[src/rtl/tech_ff_pipe.sv]
// tech_ff_pipe: WIDTH-bit, DEPTH-stage posedge register pipeline with
// valid/ready flow control, bubble collapsing, flush and occupancy count.
//
// Ports:
//   clk        clock, all state changes on posedge
//   rst        synchronous reset, active-high (overrides flush and transfers)
//   flush      synchronous clear of every valid bit and the count
//   in_valid   d carries a word this cycle
//   in_ready   stage 0 can accept this cycle (combinational, no in_valid term)
//   d          input data
//   out_valid  q carries a word (registered)
//   out_ready  consumer accepts q this cycle
//   q          output data, last stage register
//   count      number of valid stages (registered, 0..DEPTH)

module tech_ff_pipe #(
  parameter int               WIDTH     = 8,
  parameter int               DEPTH     = 4,
  parameter logic [WIDTH-1:0] RESET_VAL = '0,
  parameter int               CW        = $clog2(DEPTH + 1)
) (
  input  logic             clk,
  input  logic             rst,
  input  logic             flush,
  input  logic             in_valid,
  output logic             in_ready,
  input  logic [WIDTH-1:0] d,
  output logic             out_valid,
  input  logic             out_ready,
  output logic [WIDTH-1:0] q,
  output logic [CW-1:0]    count
);

  logic [WIDTH-1:0] r_data [DEPTH];
  logic [DEPTH-1:0] r_vld;
  logic [CW-1:0]    r_count;

  logic [DEPTH-1:0] w_adv;
  logic [DEPTH-1:0] w_up_vld;
  logic [WIDTH-1:0] w_up_data [DEPTH];
  logic             w_push;
  logic             w_pop;

  // A stage may advance unless it and every stage after it hold a word
  // while the consumer stalls. Written as a reduction per stage instead of
  // a ripple so the chain has no self-referencing vector.
  genvar g;
  generate
    for (g = 0; g < DEPTH; g++) begin : g_stage
      assign w_adv[g] = out_ready | ~(&r_vld[DEPTH-1:g]);
      if (g == 0) begin : g_head
        assign w_up_vld[g]  = in_valid;
        assign w_up_data[g] = d;
      end else begin : g_body
        assign w_up_vld[g]  = r_vld[g-1];
        assign w_up_data[g] = r_data[g-1];
      end
    end
  endgenerate

  assign in_ready  = w_adv[0];
  assign out_valid = r_vld[DEPTH-1];
  assign q         = r_data[DEPTH-1];
  assign count     = r_count;

  assign w_push = in_valid & w_adv[0];
  assign w_pop  = r_vld[DEPTH-1] & out_ready;

  always_ff @(posedge clk) begin
    if (rst) begin
      for (int i = 0; i < DEPTH; i++) begin
        r_data[i] <= RESET_VAL;
      end
      r_vld   <= '0;
      r_count <= '0;
    end else if (flush) begin
      // data registers keep their contents; only validity is dropped
      r_vld   <= '0;
      r_count <= '0;
    end else begin
      // data only loads on a real word so bubbles never toggle the flops
      for (int i = 0; i < DEPTH; i++) begin
        if (w_adv[i] && w_up_vld[i]) begin
          r_data[i] <= w_up_data[i];
        end
      end
      r_vld   <= (w_adv & w_up_vld) | (~w_adv & r_vld);
      r_count <= r_count + CW'(w_push) - CW'(w_pop);
    end
  end

endmodule

[config.mk]
export PLATFORM = asap7
export DESIGN_NAME = tech_ff_pipe
export DESIGN_NICKNAME = d
export VERILOG_FILES = /design/src/rtl/tech_ff_pipe.sv
export SDC_FILE = /design/constraint.sdc
export NUM_CORES = 1
export LEC_CHECK = 0
export BUFFER_PORTS_ARGS = -buffer_cell BUFx2_ASAP7_75t_R
export CAP_MARGIN = 20
export CORE_MARGIN = 1
export CORE_UTILIZATION = 56
export CORNER = TC
export CTS_CLUSTER_DIAMETER = 25
export DETAILED_ROUTE_END_ITERATION = 12
export PLACE_DENSITY = 0.88
export SYNTH_ARGS = -nofsm -noshare
export SYNTH_HDL_FRONTEND = slang
export SYNTH_SLANG_ARGS = --single-unit
[constraint.sdc]
# times in ps, capacitances in fF
create_clock -name clk -period 300 [get_ports clk]
set_input_delay 15 -clock clk [delete_from_list [all_inputs] [get_ports clk]]
set_output_delay 15 -clock clk [all_outputs]
set_load 5 [all_outputs]
=== Word level (Yosys, flattened, before mapping) ===
Memories as Yosys holds them, arrays and structs flattened.
Cells that the tools add are included.

* Add/sub/neg operators: 2
* Multiplexer cells: 22
* Bitwise operators: 18
* Reductions and logical operators: 8

{| class="wikitable"
|+ Operators by type and width
! kind !! count
|-
| 2-to-1 mux 8 bit || 4
|-
| 2-to-1 mux 1 bit || 18
|-
| AND 4 bit || 2
|-
| OR 1 bit || 8
|-
| logical AND 1 bit || 4
|-
| NOT 1 bit || 4
|-
| NOT 4 bit || 1
|-
| OR 4 bit || 1
|-
| AND reduction 4 bit || 1
|-
| adder 3 x 1 -> 3 bit || 1
|-
| AND reduction 3 bit || 1
|-
| subtractor 3 x 1 -> 3 bit || 1
|-
| AND 1 bit || 2
|-
| AND reduction 2 bit || 1
|-
| OR reduction 2 bit || 1
|}

* Bits in registers: 7
* RAM bits: 32
* Bits of input ports: 13
* Output and inout bits: 13
* Logic and storage cells: 53
* Memories: 1

{| class="wikitable"
|+ Memories
! name !! depth !! width !! rd ports !! clocked after memory_dff !! wr ports !! RTL line !! source
|-
| r_data || 4 || 8 || 4 || 0 || 4 || 34 || <nowiki>logic [WIDTH-1:0] r_data [DEPTH];</nowiki>
|}

=== Logic depth before layout (Yosys ltp) ===
Gate-level depths: netlist (run 1).

* Depth in word-level cells: 9
* Depth in mapped cells: 8

=== Worst setup path after synthesis (run 1) ===
No wires, ideal clock.

* Path type: reg2reg
* From: register r_vld[3]
* To: register r_count[2] (netlist: count[2])
* Setup time: 17.8 ps
* Arrival time: 294.9 ps
* Slack: -12.7 ps
* Cell stages (with the launch flop): 9
* Path buffers: 1
* Path through: DFFHQNx1 INVx1 AND3x1 BUFx2 OAI21x1 FAx1 XNOR2x2 XNOR2x2 AND2x2

* Cells in the longest elaborated chain, start to end: 6
* Elaborated cells between the ends (all ways): 7
* Those cells by class: add/sub: 2; bitwise: 4; reduce/logical: 1

{| class="wikitable"
|+ RTL lines
! item !! RTL line !! source
|-
| from (decl) || 35 || <nowiki>logic [DEPTH-1:0] r_vld;</nowiki>
|-
| from (signal assigned) || 87 || <nowiki>r_vld <= (w_adv & w_up_vld) | (~w_adv & r_vld);</nowiki>
|-
| AND reduction 4 bit || 50 || <nowiki>assign w_adv[g] = out_ready | ~(&r_vld[DEPTH-1:g]);</nowiki>
|-
| NOT 1 bit || 50 ||
|-
| OR 1 bit || 50 ||
|-
| AND 1 bit || 66 || <nowiki>assign w_push = in_valid & w_adv[0];</nowiki>
|-
| adder 3 x 1 -> 3 bit || 88 || <nowiki>r_count <= r_count + CW'(w_push) - CW'(w_pop);</nowiki>
|-
| subtractor 3 x 1 -> 3 bit * || 88 ||
|-
| to (signal assigned) || 88 ||
|-
| to (decl) || 36 || <nowiki>logic [CW-1:0] r_count;</nowiki>
|}

Every way passes the cells marked *; elsewhere a longest branch is shown, timed or not.
A chain may end at the register's enable or synchronous reset.

=== Worst setup path in the final report (run 1) ===
* From: register r_vld[2]
* To: register r_count[2] (netlist: count[2])

* Cells in the longest elaborated chain, start to end: 6

{| class="wikitable"
|+ RTL lines
! item !! RTL line
|-
| AND reduction 4 bit || 50
|-
| NOT 1 bit || 50
|-
| OR 1 bit || 50
|-
| AND 1 bit || 66
|-
| adder 3 x 1 -> 3 bit || 88
|-
| subtractor 3 x 1 -> 3 bit || 88
|}

Every way passes these cells.

==> results of run 1 <==
[timing repair]
item / 4_1_cts / 5_1_grt
hold buffers: 11 / 0
hold endpoints to repair: 10 / 0
setup endpoints to repair: 0 / 0
[cells in the mapped netlist]
| cell type | number |
|---|---|
| AND2x2 | 2 |
| AND3x1 | 3 |
| AOI21x1 | 2 |
| BUFx2 | 9 |
| BUFx6f | 2 |
| DFFHQNx1 | 39 |
| FAx1 | 1 |
| INVx1 | 29 |
| NAND2x1 | 16 |
| NAND3x2 | 1 |
| NOR2x1 | 2 |
| OA211x2 | 18 |
| OA21x2 | 3 |
| OAI21x1 | 18 |
| OR2x2 | 1 |
| OR3x1 | 20 |
| OR4x1 | 1 |
| OR4x2 | 1 |
| OR5x1 | 1 |
| XNOR2x2 | 2 |
[cells in the final DEF, fill, tap and decap left out, drive strengths merged]
| cell type | instances |
|---|---|
| INV | 29 |
| OA21 | 3 |
| BUF | 45 |
| OR2 | 1 |
| AND3 | 3 |
| NAND3 | 1 |
| XNOR2 | 2 |
| OAI21 | 18 |
| NAND2 | 16 |
| OR3 | 20 |
| FA | 1 |
| OR5 | 1 |
| OR4 | 2 |
| DFFHQN | 39 |
| NOR2 | 2 |
| AOI21 | 2 |
| AND2 | 2 |
| OA211 | 18 |
[registers in the layout, indices dropped and copies added, names as in the netlist]
name,cells
r_data,32
r_vld,4
count,3
[stage by stage]
step                worst slack (ps)  power [mW]  cell area [µm²]  hold WS [ps]
detailed placement             20.44      0.1857            25.73         50.12
floorplan                     0.4799      0.1817            23.34         22.52
finish                         16.18      0.2640            27.22         3.345
CTS                            16.47      0.2650            27.22         1.743
global placement               25.42      0.1851            25.73         48.98
global route                   8.668      0.2703            27.22         1.224
[layout make-up]
type	count	area, µm²	area share [%]
inverter	29	1.283	4.713
tap	46	1.341	4.928
sequential	39	11.37	41.78
clock buffer	7	0.6853	2.517
timing repair buffer	38	2.799	10.28
multi-input combinational	92	9.739	35.78
[worst paths after layout]
path                                    from           end  slack [ps]  cells past startpoint
worst max-delay path                r_vld[2]      count[2]          16                      7
worst max register to register      r_vld[2]      count[2]          16                      7
worst min-delay path               out_ready      r_vld[3]           3                      3
worst min register to register  r_data[1][3]  r_data[2][3]          48                      1
[cells by family (layout without fill, tap and decap cells)]
| kind of cell | Yosys count | after routing | share of synthesized area (%) |
|---|---|---|---|
| compound gates | 41 | 41 | 20.31 |
| xor+xnor | 2 | 2 | 1.375 |
| fa+ha+maj | 1 | 1 | 0.8750 |
| buf+inv | 40 | 74 | 9.500 |
| flops | 39 | 39 | 48.75 |
| simple gates | 48 | 48 | 19.19 |
[worst max-delay path, delay by kind of cell, from the launching register on]
kind / cells / cell delay (ps)
adders and majority gates: 1 / 21
DFF: 1 / 72
and+or+nand+nor: 2 / 61
AOI/OAI and AO/OA: 2 / 59
xor gates and xnor gates: 2 / 58
[power breakdown]
| part | leakage, nW | switching, mW | internal (mW) |
|---|---|---|---|
| clock network | 0.784 | 0.0457 | 0.0370 |
| logic | 14.9 | 0.0105 | 0.0104 |
| registers | 8.61 | 0.00309 | 0.157 |
[per-layer routing]
metal | part of all wire (%) | routed length, µm | up-vias | GRT usage [%]
M1 | - | - | 626 | -
M2 | 37 | 122 | 726 | 12.66
M3 | 48 | 159 | 66 | 12.64
M4 | 11 | 36 | 15 | 3.721
M5 | 3.6 | 12 | 0 | 2.079
M6 | 0 | 0 | 0 | 0
M7 | 0 | 0 | - | 0
==> results.md, run 1 <==
- Post-CTS Setup Bufs: 0
- Synth cell types: 20
- Drt wl/cell: 1.315 µm
- DR vias/cell: 5.709
- Flops & latches, synth: 39
- RSZ-0062 raised after global routing: no
- Syn_nets: 185
- Final Cycle Share: 94.61%
- Critical Path, Cell by Cell: OR4x1 > OA211x2 > OAI21x1 > FAx1 > XNOR2x2 > XNOR2x2 > AND2x2
- # placed instances: 233
- Dpl hpwl: 255 µm
- Run status: finished clean
- Max FO, Critical Path: 6
- Most used cell, CP: XNOR2x2
- Critical Path AT: 324 ps
- Grt ovf: 0
- Final core occ: 68.21%
- GRT Overall Usage: 6.337%
- Setup Crit Path Kind: reg -> reg
- Fillers: 203
- CTS tree: built
- Setup TNS: 0 ps
- Final Hold Fails: 0
- Fin cells: 251
- GPL Wtd Cong: 0.5266
- Post-route ant nets: 0
- Largest stage delay, worst path: 72 ps
- PortBufs: 25
- Slowest CP cell: DFFHQNx1
- Cell taking the most area after synthesis: DFFHQNx1
- PD cells: 9697 nW/µm²
- HP Class: in -> reg
- Root buffer cell: BUFx2
- Max clock buf depth: 2
- LEAKAGE: 24.30 nW
- Die area: 71.47 µm²
- Rows: 23
- Share of cells above drive strength 1: 36.10%
- Area grow syn2layout: 16.69%
- Die extent in y: 8.454 µm
- 1st-iter DRT viols: 24
- NumNets Final: 219
- Mean Syn Cell Area: 0.1364 µm²
- Ys Warns: 1
- Worst Tran Pin Value: 124.2 ps
- Total wire length: 330 µm
- Largest net degree at the start of global routing: 20
- Slew Viols, Final: 0
- Core area: 39.91 µm²
- Top post-synthesis cells by area: DFFHQNx1 49%, OA211x2 9.0%, OAI21x1 9.0%, OR3x1 7.5%, NAND2x1 6.0%
- WP data required: 340 ps
- Initial Utilization: 58.46%
- Synthesized instance count: 171
- Clk_skew: 4.917 ps
- Yosys top cell area share: 48.75%
- First-pass DRT Iterations: 4
- First-pass GRT wire length: 571 µm
- Final setup fails: 0
- Post-cts resize count: 0
- CP Launch Type: flip-flop
- Clk sink count: 39
- Total CTS buffers: 5
- I/O pin total: 26
- Max_cap viols: 0
- Vias in the first global route: 1,401
- DRC Markers: 0
- Mapped Area: 23.33 µm²
- CP Capture Type: flip-flop
- Clock slew at reported path FFs: 34 ps
- Max transition margin: 61.20%
- Tmin final: 283.8 ps
- Vias post-DR: 1,433
- Post-synthesis sequential area ratio: 48.75%
- Width of the die: 8.454 µm
- Clock latency on the worst-skew pair: 52 ps
- Antenna cells: 0
- Peak supply drop: 2.941 mV
- Fmax: 3523 MHz
- Max H-tree Level: 2
Power figures use the tool's default switching activity.
==> run 2, diff against run 1 <==
--- a/config.mk
+++ b/config.mk
@@ -14,3 +14,3 @@
 export DETAILED_ROUTE_END_ITERATION = 12
-export PLACE_DENSITY = 0.88
+export PLACE_DENSITY = 0.8
 export SYNTH_ARGS = -nofsm -noshare
==> constraint.sdc (replaced) <==
# times in ps, capacitances in fF
create_clock -name clk -period 300 [get_ports clk]
set_input_delay 30 -clock clk [delete_from_list [all_inputs] [get_ports clk]]
set_output_delay 30 -clock clk [all_outputs]
set_load 5 [all_outputs]
==> run 2 against run 1 <==
Against the previous run:
- die area unchanged
- sequential cell count unchanged
- wire length decreased by 3.6%
- sequential share of layout area increased by 0.94 points
- sequential power about the same
- clock-buffer cell count decreased by 1
- critical path depth decreased by 4
- first-iteration DRC count increased by 120%
- maximum frequency about the same
- largest power group unchanged
==> results.md, run 2 (same netlist as run 1, synthesis figures left out) <==
- Power, Total: 0.2526 mW (was 0.2640 mW)
- Final Hold Fails: 0 (unchanged)
- GPL Wtd Cong: 0.4754 (was 0.5266)
- Post-route setup slack: 16.03 ps (was 16.18 ps)
- NumNets Final: 212 (was 219)
- Drt wl/cell: 1.298 µm (was 1.315 µm)
- CP Launch Type: flip-flop (unchanged)
- Max clock buf depth: 2 (unchanged)
- Largest Register: r_data (unchanged)
- Clock slew at reported path FFs: 35 ps (was 34 ps)
- # placed instances: 234 (was 233)
- Post-route ant nets: 0 (unchanged)
- I/O pin total: 26 (unchanged)
- Worst Tran Pin Value: 123.6 ps (was 124.2 ps)
- Clock latency on the worst-skew pair: 52 ps (about the same)
- Initial Utilization: 58.46% (unchanged)
- First-pass DRT Iterations: 4 (unchanged)
- Placement Setup Slack: 18.78 ps (was 20.44 ps)
- Final instance area: 26.62 µm² (was 27.22 µm²)
- Max_cap viols: 0 (unchanged)
- DRC Markers: 0 (unchanged)
- Fin cells: 245 (was 251)
- Vias post-DR: 1,457 (was 1,433)
- Final core occ: 66.72% (was 68.21%)
- Setup Crit Path Kind: reg -> out (was reg -> reg)
- Root buffer cell: BUFx2 (unchanged)
- Final Cycle Share: 94.66% (was 94.61%)
- Width of the die: 8.454 µm (unchanged)
- DR vias/cell: 5.947 (was 5.709)
- Largest net degree at the start of global routing: 19 (was 20)
- Placed Area: 25.82 µm² (was 25.73 µm²)
- Largest register FFs: 32 (unchanged)
- Clk_skew: 4.408 ps (was 4.917 ps)
- CTS tree: built (unchanged)
- Die area: 71.47 µm² (unchanged)
- Dpl hpwl: 253.5 µm (was 255 µm)
- Core area: 39.91 µm² (unchanged)
- Post-CTS Setup Bufs: 0 (unchanged)
- Tmin final: 284.0 ps (was 283.8 ps)
- Antenna cells: 0 (unchanged)
- Slew Viols, Final: 0 (unchanged)
- Final setup fails: 0 (unchanged)
- HP Class: in -> reg (unchanged)
- PortBufs: 25 (unchanged)
- Max FO, Critical Path: 5 (was 6)
- Die extent in y: 8.454 µm (unchanged)
- Total CTS buffers: 5 (unchanged)
- Setup TNS: 0 ps (unchanged)
- Grt ovf: 0 (unchanged)
- Run status: finished clean (unchanged)
- Critical Path, Cell by Cell: BUFx3 > OR5x1 > BUFx2 (was OR4x1 > OA211x2 > OAI21x1 > FAx1 > XNOR2x2 > XNOR2x2 > AND2x2)
- Max H-tree Level: 2 (unchanged)
- Max transition margin: 61.36% (was 61.20%)
- Fillers: 224 (was 203)
- Vias in the first global route: 1,402 (was 1,401)
- Peak supply drop: 3.153 mV (was 2.941 mV)
- GRT Overall Usage: 6.385% (was 6.337%)
- Most frequent cells in the layout: 39 x DFFHQNx1, 34 x BUFx2, 28 x INVx1 (was 41 x BUFx2, 39 x DFFHQNx1, 28 x INVx1)
- Most common cell after layout, fill and taps aside: DFFHQNx1 (was BUFx2)
- FF/Latch Area: 11.37 µm² (unchanged)
- PD cells: 9489 nW/µm² (was 9697 nW/µm²)
- Critical Path AT: 254 ps (was 324 ps)
- Fmax: 3522 MHz (was 3523 MHz)
- Slowest CP cell: DFFHQNx1 (unchanged)
- WP data required: 270 ps (was 340 ps)
- Worst hold margin: 3.618 ps (was 3.345 ps)
- First-pass GRT wire length: 573 µm (was 571 µm)
- Largest stage delay, worst path: 70 ps (was 72 ps)
- 1st-iter DRT viols: 53 (was 24)
- RSZ-0062 raised after global routing: no (unchanged)
- Multi-input logic area: 9.739 µm² (unchanged)
- CP Capture Type: output port (was flip-flop)
- Area grow syn2layout: 14.13% (was 16.69%)
- Rows: 23 (unchanged)
- Clk sink count: 39 (unchanged)
- Total wire length: 318 µm (was 330 µm)
- Share of cells above drive strength 1: 34.17% (was 36.10%)
- LEAKAGE: 23.60 nW (was 24.30 nW)
## run 2: cell count changes in the layout (fill, tap and decap cells not counted)
| cell | delta |
|---|---|
| BUFx3 | +1 |
| BUFx10 | -1 |
| INVx3 | +2 |
| BUFx4f | -1 |
| BUFx2 | -7 |
## run 2: what timing repair did
action	CTS	global route
hold buffers	0	3
resized for setup	0	0
endpoints found under the hold margin	0	3
## run 2: power by group
part	switching (mW)	internal [mW]
Combinational	0.00999	0.00938
Sequential	0.00312	0.157
Clock	0.0499	0.0230
Total	0.0630	0.190
## run 2: path summary, 6_finish.rpt
check	startpoint	end	slack (ps)	cells past startpoint
worst max-delay path	r_vld[3]	in_ready	16	3
worst min-delay path	d[5]	r_data[0][5]	4	2
worst min register to register	r_data[1][7]	r_data[2][7]	45	1
worst max register to register	r_vld[1]	count[2]	17	7
## run 2: per-layer routing
metal / share of wire, % / GRT usage [%] / wire [µm] / up-vias
M2: 38 / 13.16 / 121 / 748
M5: 3.8 / 3.088 / 12 / 0
M7: 0 / 0 / 0 / -
M6: 0 / 0 / 0 / 0
M4: 8.2 / 2.701 / 26 / 19
M1: - / - / - / 613
M3: 49 / 12.46 / 157 / 77
## run 2: critical path, delay by kind of cell (launching register included)
kind / cells / cell delay (ps)
buffers and inverters: 2 / 70
DFF: 1 / 70
and+or+nand+nor: 1 / 60
## run 2: area by class of cell
| type | instances | share of cell area (%) |
|---|---|---|
| repair buffers | 31 | 8.653 |
| multi-input cells | 92 | 36.58 |
| clock inverters | 2 | 0.5476 |
| well taps | 46 | 5.038 |
| inverters | 29 | 4.819 |
| flip-flops and latches | 39 | 42.72 |
| clock buffers | 6 | 1.643 |
==> run 3, diff against run 2 <==
Settings changed: CORE_ASPECT_RATIO set to 1.4, PLACE_DENSITY 0.8 to 0.85.
==> run 3 against run 2 <==
Against the previous run:
- sequential share of layout area down 0.96 points
- core utilization up 2.5 points
- first-iteration DRC count down 40%
- critical endpoint is now count[2]
==> results.md, run 3 (same netlist as run 1, synthesis figures left out) <==
- Max transition margin: 61.66% (was 61.36%)
- Final Cycle Share: 93.76% (was 94.66%)
- CP Launch Type: flip-flop (unchanged)
- Largest register FFs: 32 (unchanged)
- Placement Setup Slack: 21.50 ps (was 18.78 ps)
- Crit path max-delay family: flip-flops (unchanged)
- Critical Path, Cell by Cell: OR4x1 > OA211x2 > OAI21x1 > FAx1 > XNOR2x2 > XNOR2x2 > AND2x2 (was BUFx3 > OR5x1 > BUFx2)
- Post-cts resize count: 0 (unchanged)
- Power, Total: 0.2682 mW (was 0.2526 mW)
- LEAKAGE: 24.07 nW (was 23.60 nW)
- Peak supply drop: 3.876 mV (was 3.153 mV)
- Buf+Inv Stages, Crit Path: 0 (was 2)
- Drt wl/cell: 1.293 µm (was 1.298 µm)
- Vias in the first global route: 1,370 (was 1,402)
- CTS tree: built (unchanged)
- WP data required: 342 ps (was 270 ps)
- Rows: 27 (was 23)
- Fillers: 205 (was 224)
- Clk sink count: 39 (unchanged)
- RR Startpoint: r_vld[1] (unchanged)
- Largest stage delay, worst path: 69 ps (was 70 ps)
- I/O pin total: 26 (unchanged)
- Largest net degree at the start of global routing: 20 (was 19)
- Worst Tran Pin Value: 122.7 ps (was 123.6 ps)
- Most frequent cells in the layout: 39 x DFFHQNx1, 37 x BUFx2, 28 x INVx1 (was 39 x DFFHQNx1, 34 x BUFx2, 28 x INVx1)
- Clock latency on the worst-skew pair: 53 ps (was 52 ps)
- HP Class: in -> reg (unchanged)
- Dpl hpwl: 256.6 µm (was 253.5 µm)
- DRC Markers: 0 (unchanged)
- Most common cell after layout, fill and taps aside: DFFHQNx1 (unchanged)
- Most used cell, CP: XNOR2x2
- Initial Utilization: 59.26% (was 58.46%)
- Tmin final: 281.3 ps (was 284.0 ps)
- Slowest CP cell: DFFHQNx1 (unchanged)
- Hold EP: r_vld[0] (was r_data[0][5])
- CP Capture Type: flip-flop (was output port)
- Run status: finished clean (unchanged)
- First-pass DRT Iterations: 4 (unchanged)
- Die extent in y: 9.636 µm (was 8.454 µm)
- Grt ovf: 0 (unchanged)
- RSZ-0062 raised after global routing: no (unchanged)
- Clk_skew: 4.010 ps (was 4.408 ps)
- GRT Overall Usage: 5.919% (was 6.385%)
- R2R cell count: 7 (unchanged)
- Setup TNS: 0 ps (unchanged)
- R2R Path End: count[2] (unchanged)
- Worst hold stages: 3 (was 2)
- FF/Latch Area: 11.37 µm² (unchanged)
- GPL Wtd Cong: 0.5083 (was 0.4754)
- Post-route ant nets: 0 (unchanged)
- FF-to-FF setup slack: 19 ps (was 17 ps)
- First-pass GRT wire length: 554 µm (was 573 µm)
- Root buffer cell: BUFx2 (unchanged)
- DR vias/cell: 5.719 (was 5.947)
- Share of cells above drive strength 1: 35.15% (was 34.17%)
- Post-route setup slack: 18.72 ps (was 16.03 ps)
- Core area: 39.37 µm² (was 39.91 µm²)
- Total CTS buffers: 5 (unchanged)
- PortBufs: 25 (unchanged)
- Max FO, Critical Path: 5 (unchanged)
- Die area: 71.83 µm² (was 71.47 µm²)
- PD cells: 9848 nW/µm² (was 9489 nW/µm²)
- Largest Register: r_data (unchanged)
- Vias post-DR: 1,464 (was 1,457)
- Fin cells: 256 (was 245)
- Max H-tree Level: 2 (unchanged)
- Total wire length: 331 µm (was 318 µm)
- Width of the die: 7.454 µm (was 8.454 µm)
- Multi-input logic area: 9.739 µm² (unchanged)
- Final Hold Fails: 0 (unchanged)
- Critical Path AT: 323 ps (was 254 ps)
- Antenna cells: 0 (unchanged)
- # placed instances: 241 (was 234)
- 1st-iter DRT viols: 32 (was 53)
- Slew Viols, Final: 0 (unchanged)
- Max clock buf depth: 2 (unchanged)
- Clock slew at reported path FFs: 34 ps (was 35 ps)
- Area grow syn2layout: 16.75% (was 14.13%)
- NumNets Final: 215 (was 212)
- Fmax: 3555 MHz (was 3522 MHz)
- Setup Crit Path Kind: reg -> reg (was reg -> out)
- Final setup fails: 0 (unchanged)
- Worst Min Path Start: in_valid (was d[5])
- Max_cap viols: 0 (unchanged)
## run 3: area by class of cell
| class | count | area share, % |
|---|---|---|
| clock buffers | 7 | 2.516 |
| well taps | 54 | 5.782 |
| clock inverters | 1 | 0.2677 |
| multi-input cells | 92 | 35.76 |
| inverters | 29 | 4.711 |
| repair buffers | 34 | 9.208 |
| flip-flops and latches | 39 | 41.76 |
## run 3: worst register-to-register path, stage by stage (launching register included)
cell,delay [ps]
DFFHQNx1,69
OR4x1,42
OA211x2,42
OAI21x1,18
FAx1,22
XNOR2x2,32
XNOR2x2,28
AND2x2,19
## run 3: routing by layer
layer / routed length, µm / share of wire, % / track usage [%]
M7: 0 / 0 / 0
M6: 0 / 0 / 0
M5: 14 / 4.2 / 2.908
M4: 19 / 5.7 / 2.522
M3: 182 / 55 / 12.95
M2: 115 / 35 / 10.39
## run 3: repair_timing
action,CTS,global route
hold buffers,0,7
hold endpoints to repair,0,7
setup buffers,0,0
## run 3: worst max path at each step
| stage | slack [ps] | end | cells past startpoint | from |
|---|---|---|---|---|
| 2_1_floorplan | 0.5 | count[2] | 8 | r_vld[3] |
| 3_3_place_gp | 27 | count[2] | 7 | r_vld[1] |
| 3_5_place_dp | 22 | count[2] | 7 | r_vld[1] |
| 4_1_cts | 18 | in_ready | 3 | r_vld[3] |
| 5_1_grt | 11 | in_ready | 3 | r_vld[3] |
| 6_report | 19 | count[2] | 7 | r_vld[1] |
## run 3: where the power goes
group	total (mW)	switching, mW	internal [mW]
combinational	0.0201	0.0103	0.00979
sequential	0.160	0.00310	0.157
clock	0.0878	0.0495	0.0383
## run 3: per-stage QoR
stage	utilization [%]	hold WS, ps	cell area (µm²)
after detailed placement	65.96	50.83	25.97
after global placement	65.96	50.60	25.97
after floorplan	-	37.52	23.34
final	69.19	3.385	27.24
after CTS	67.89	1.030	26.73
after global routing	69.19	0.1913	27.24
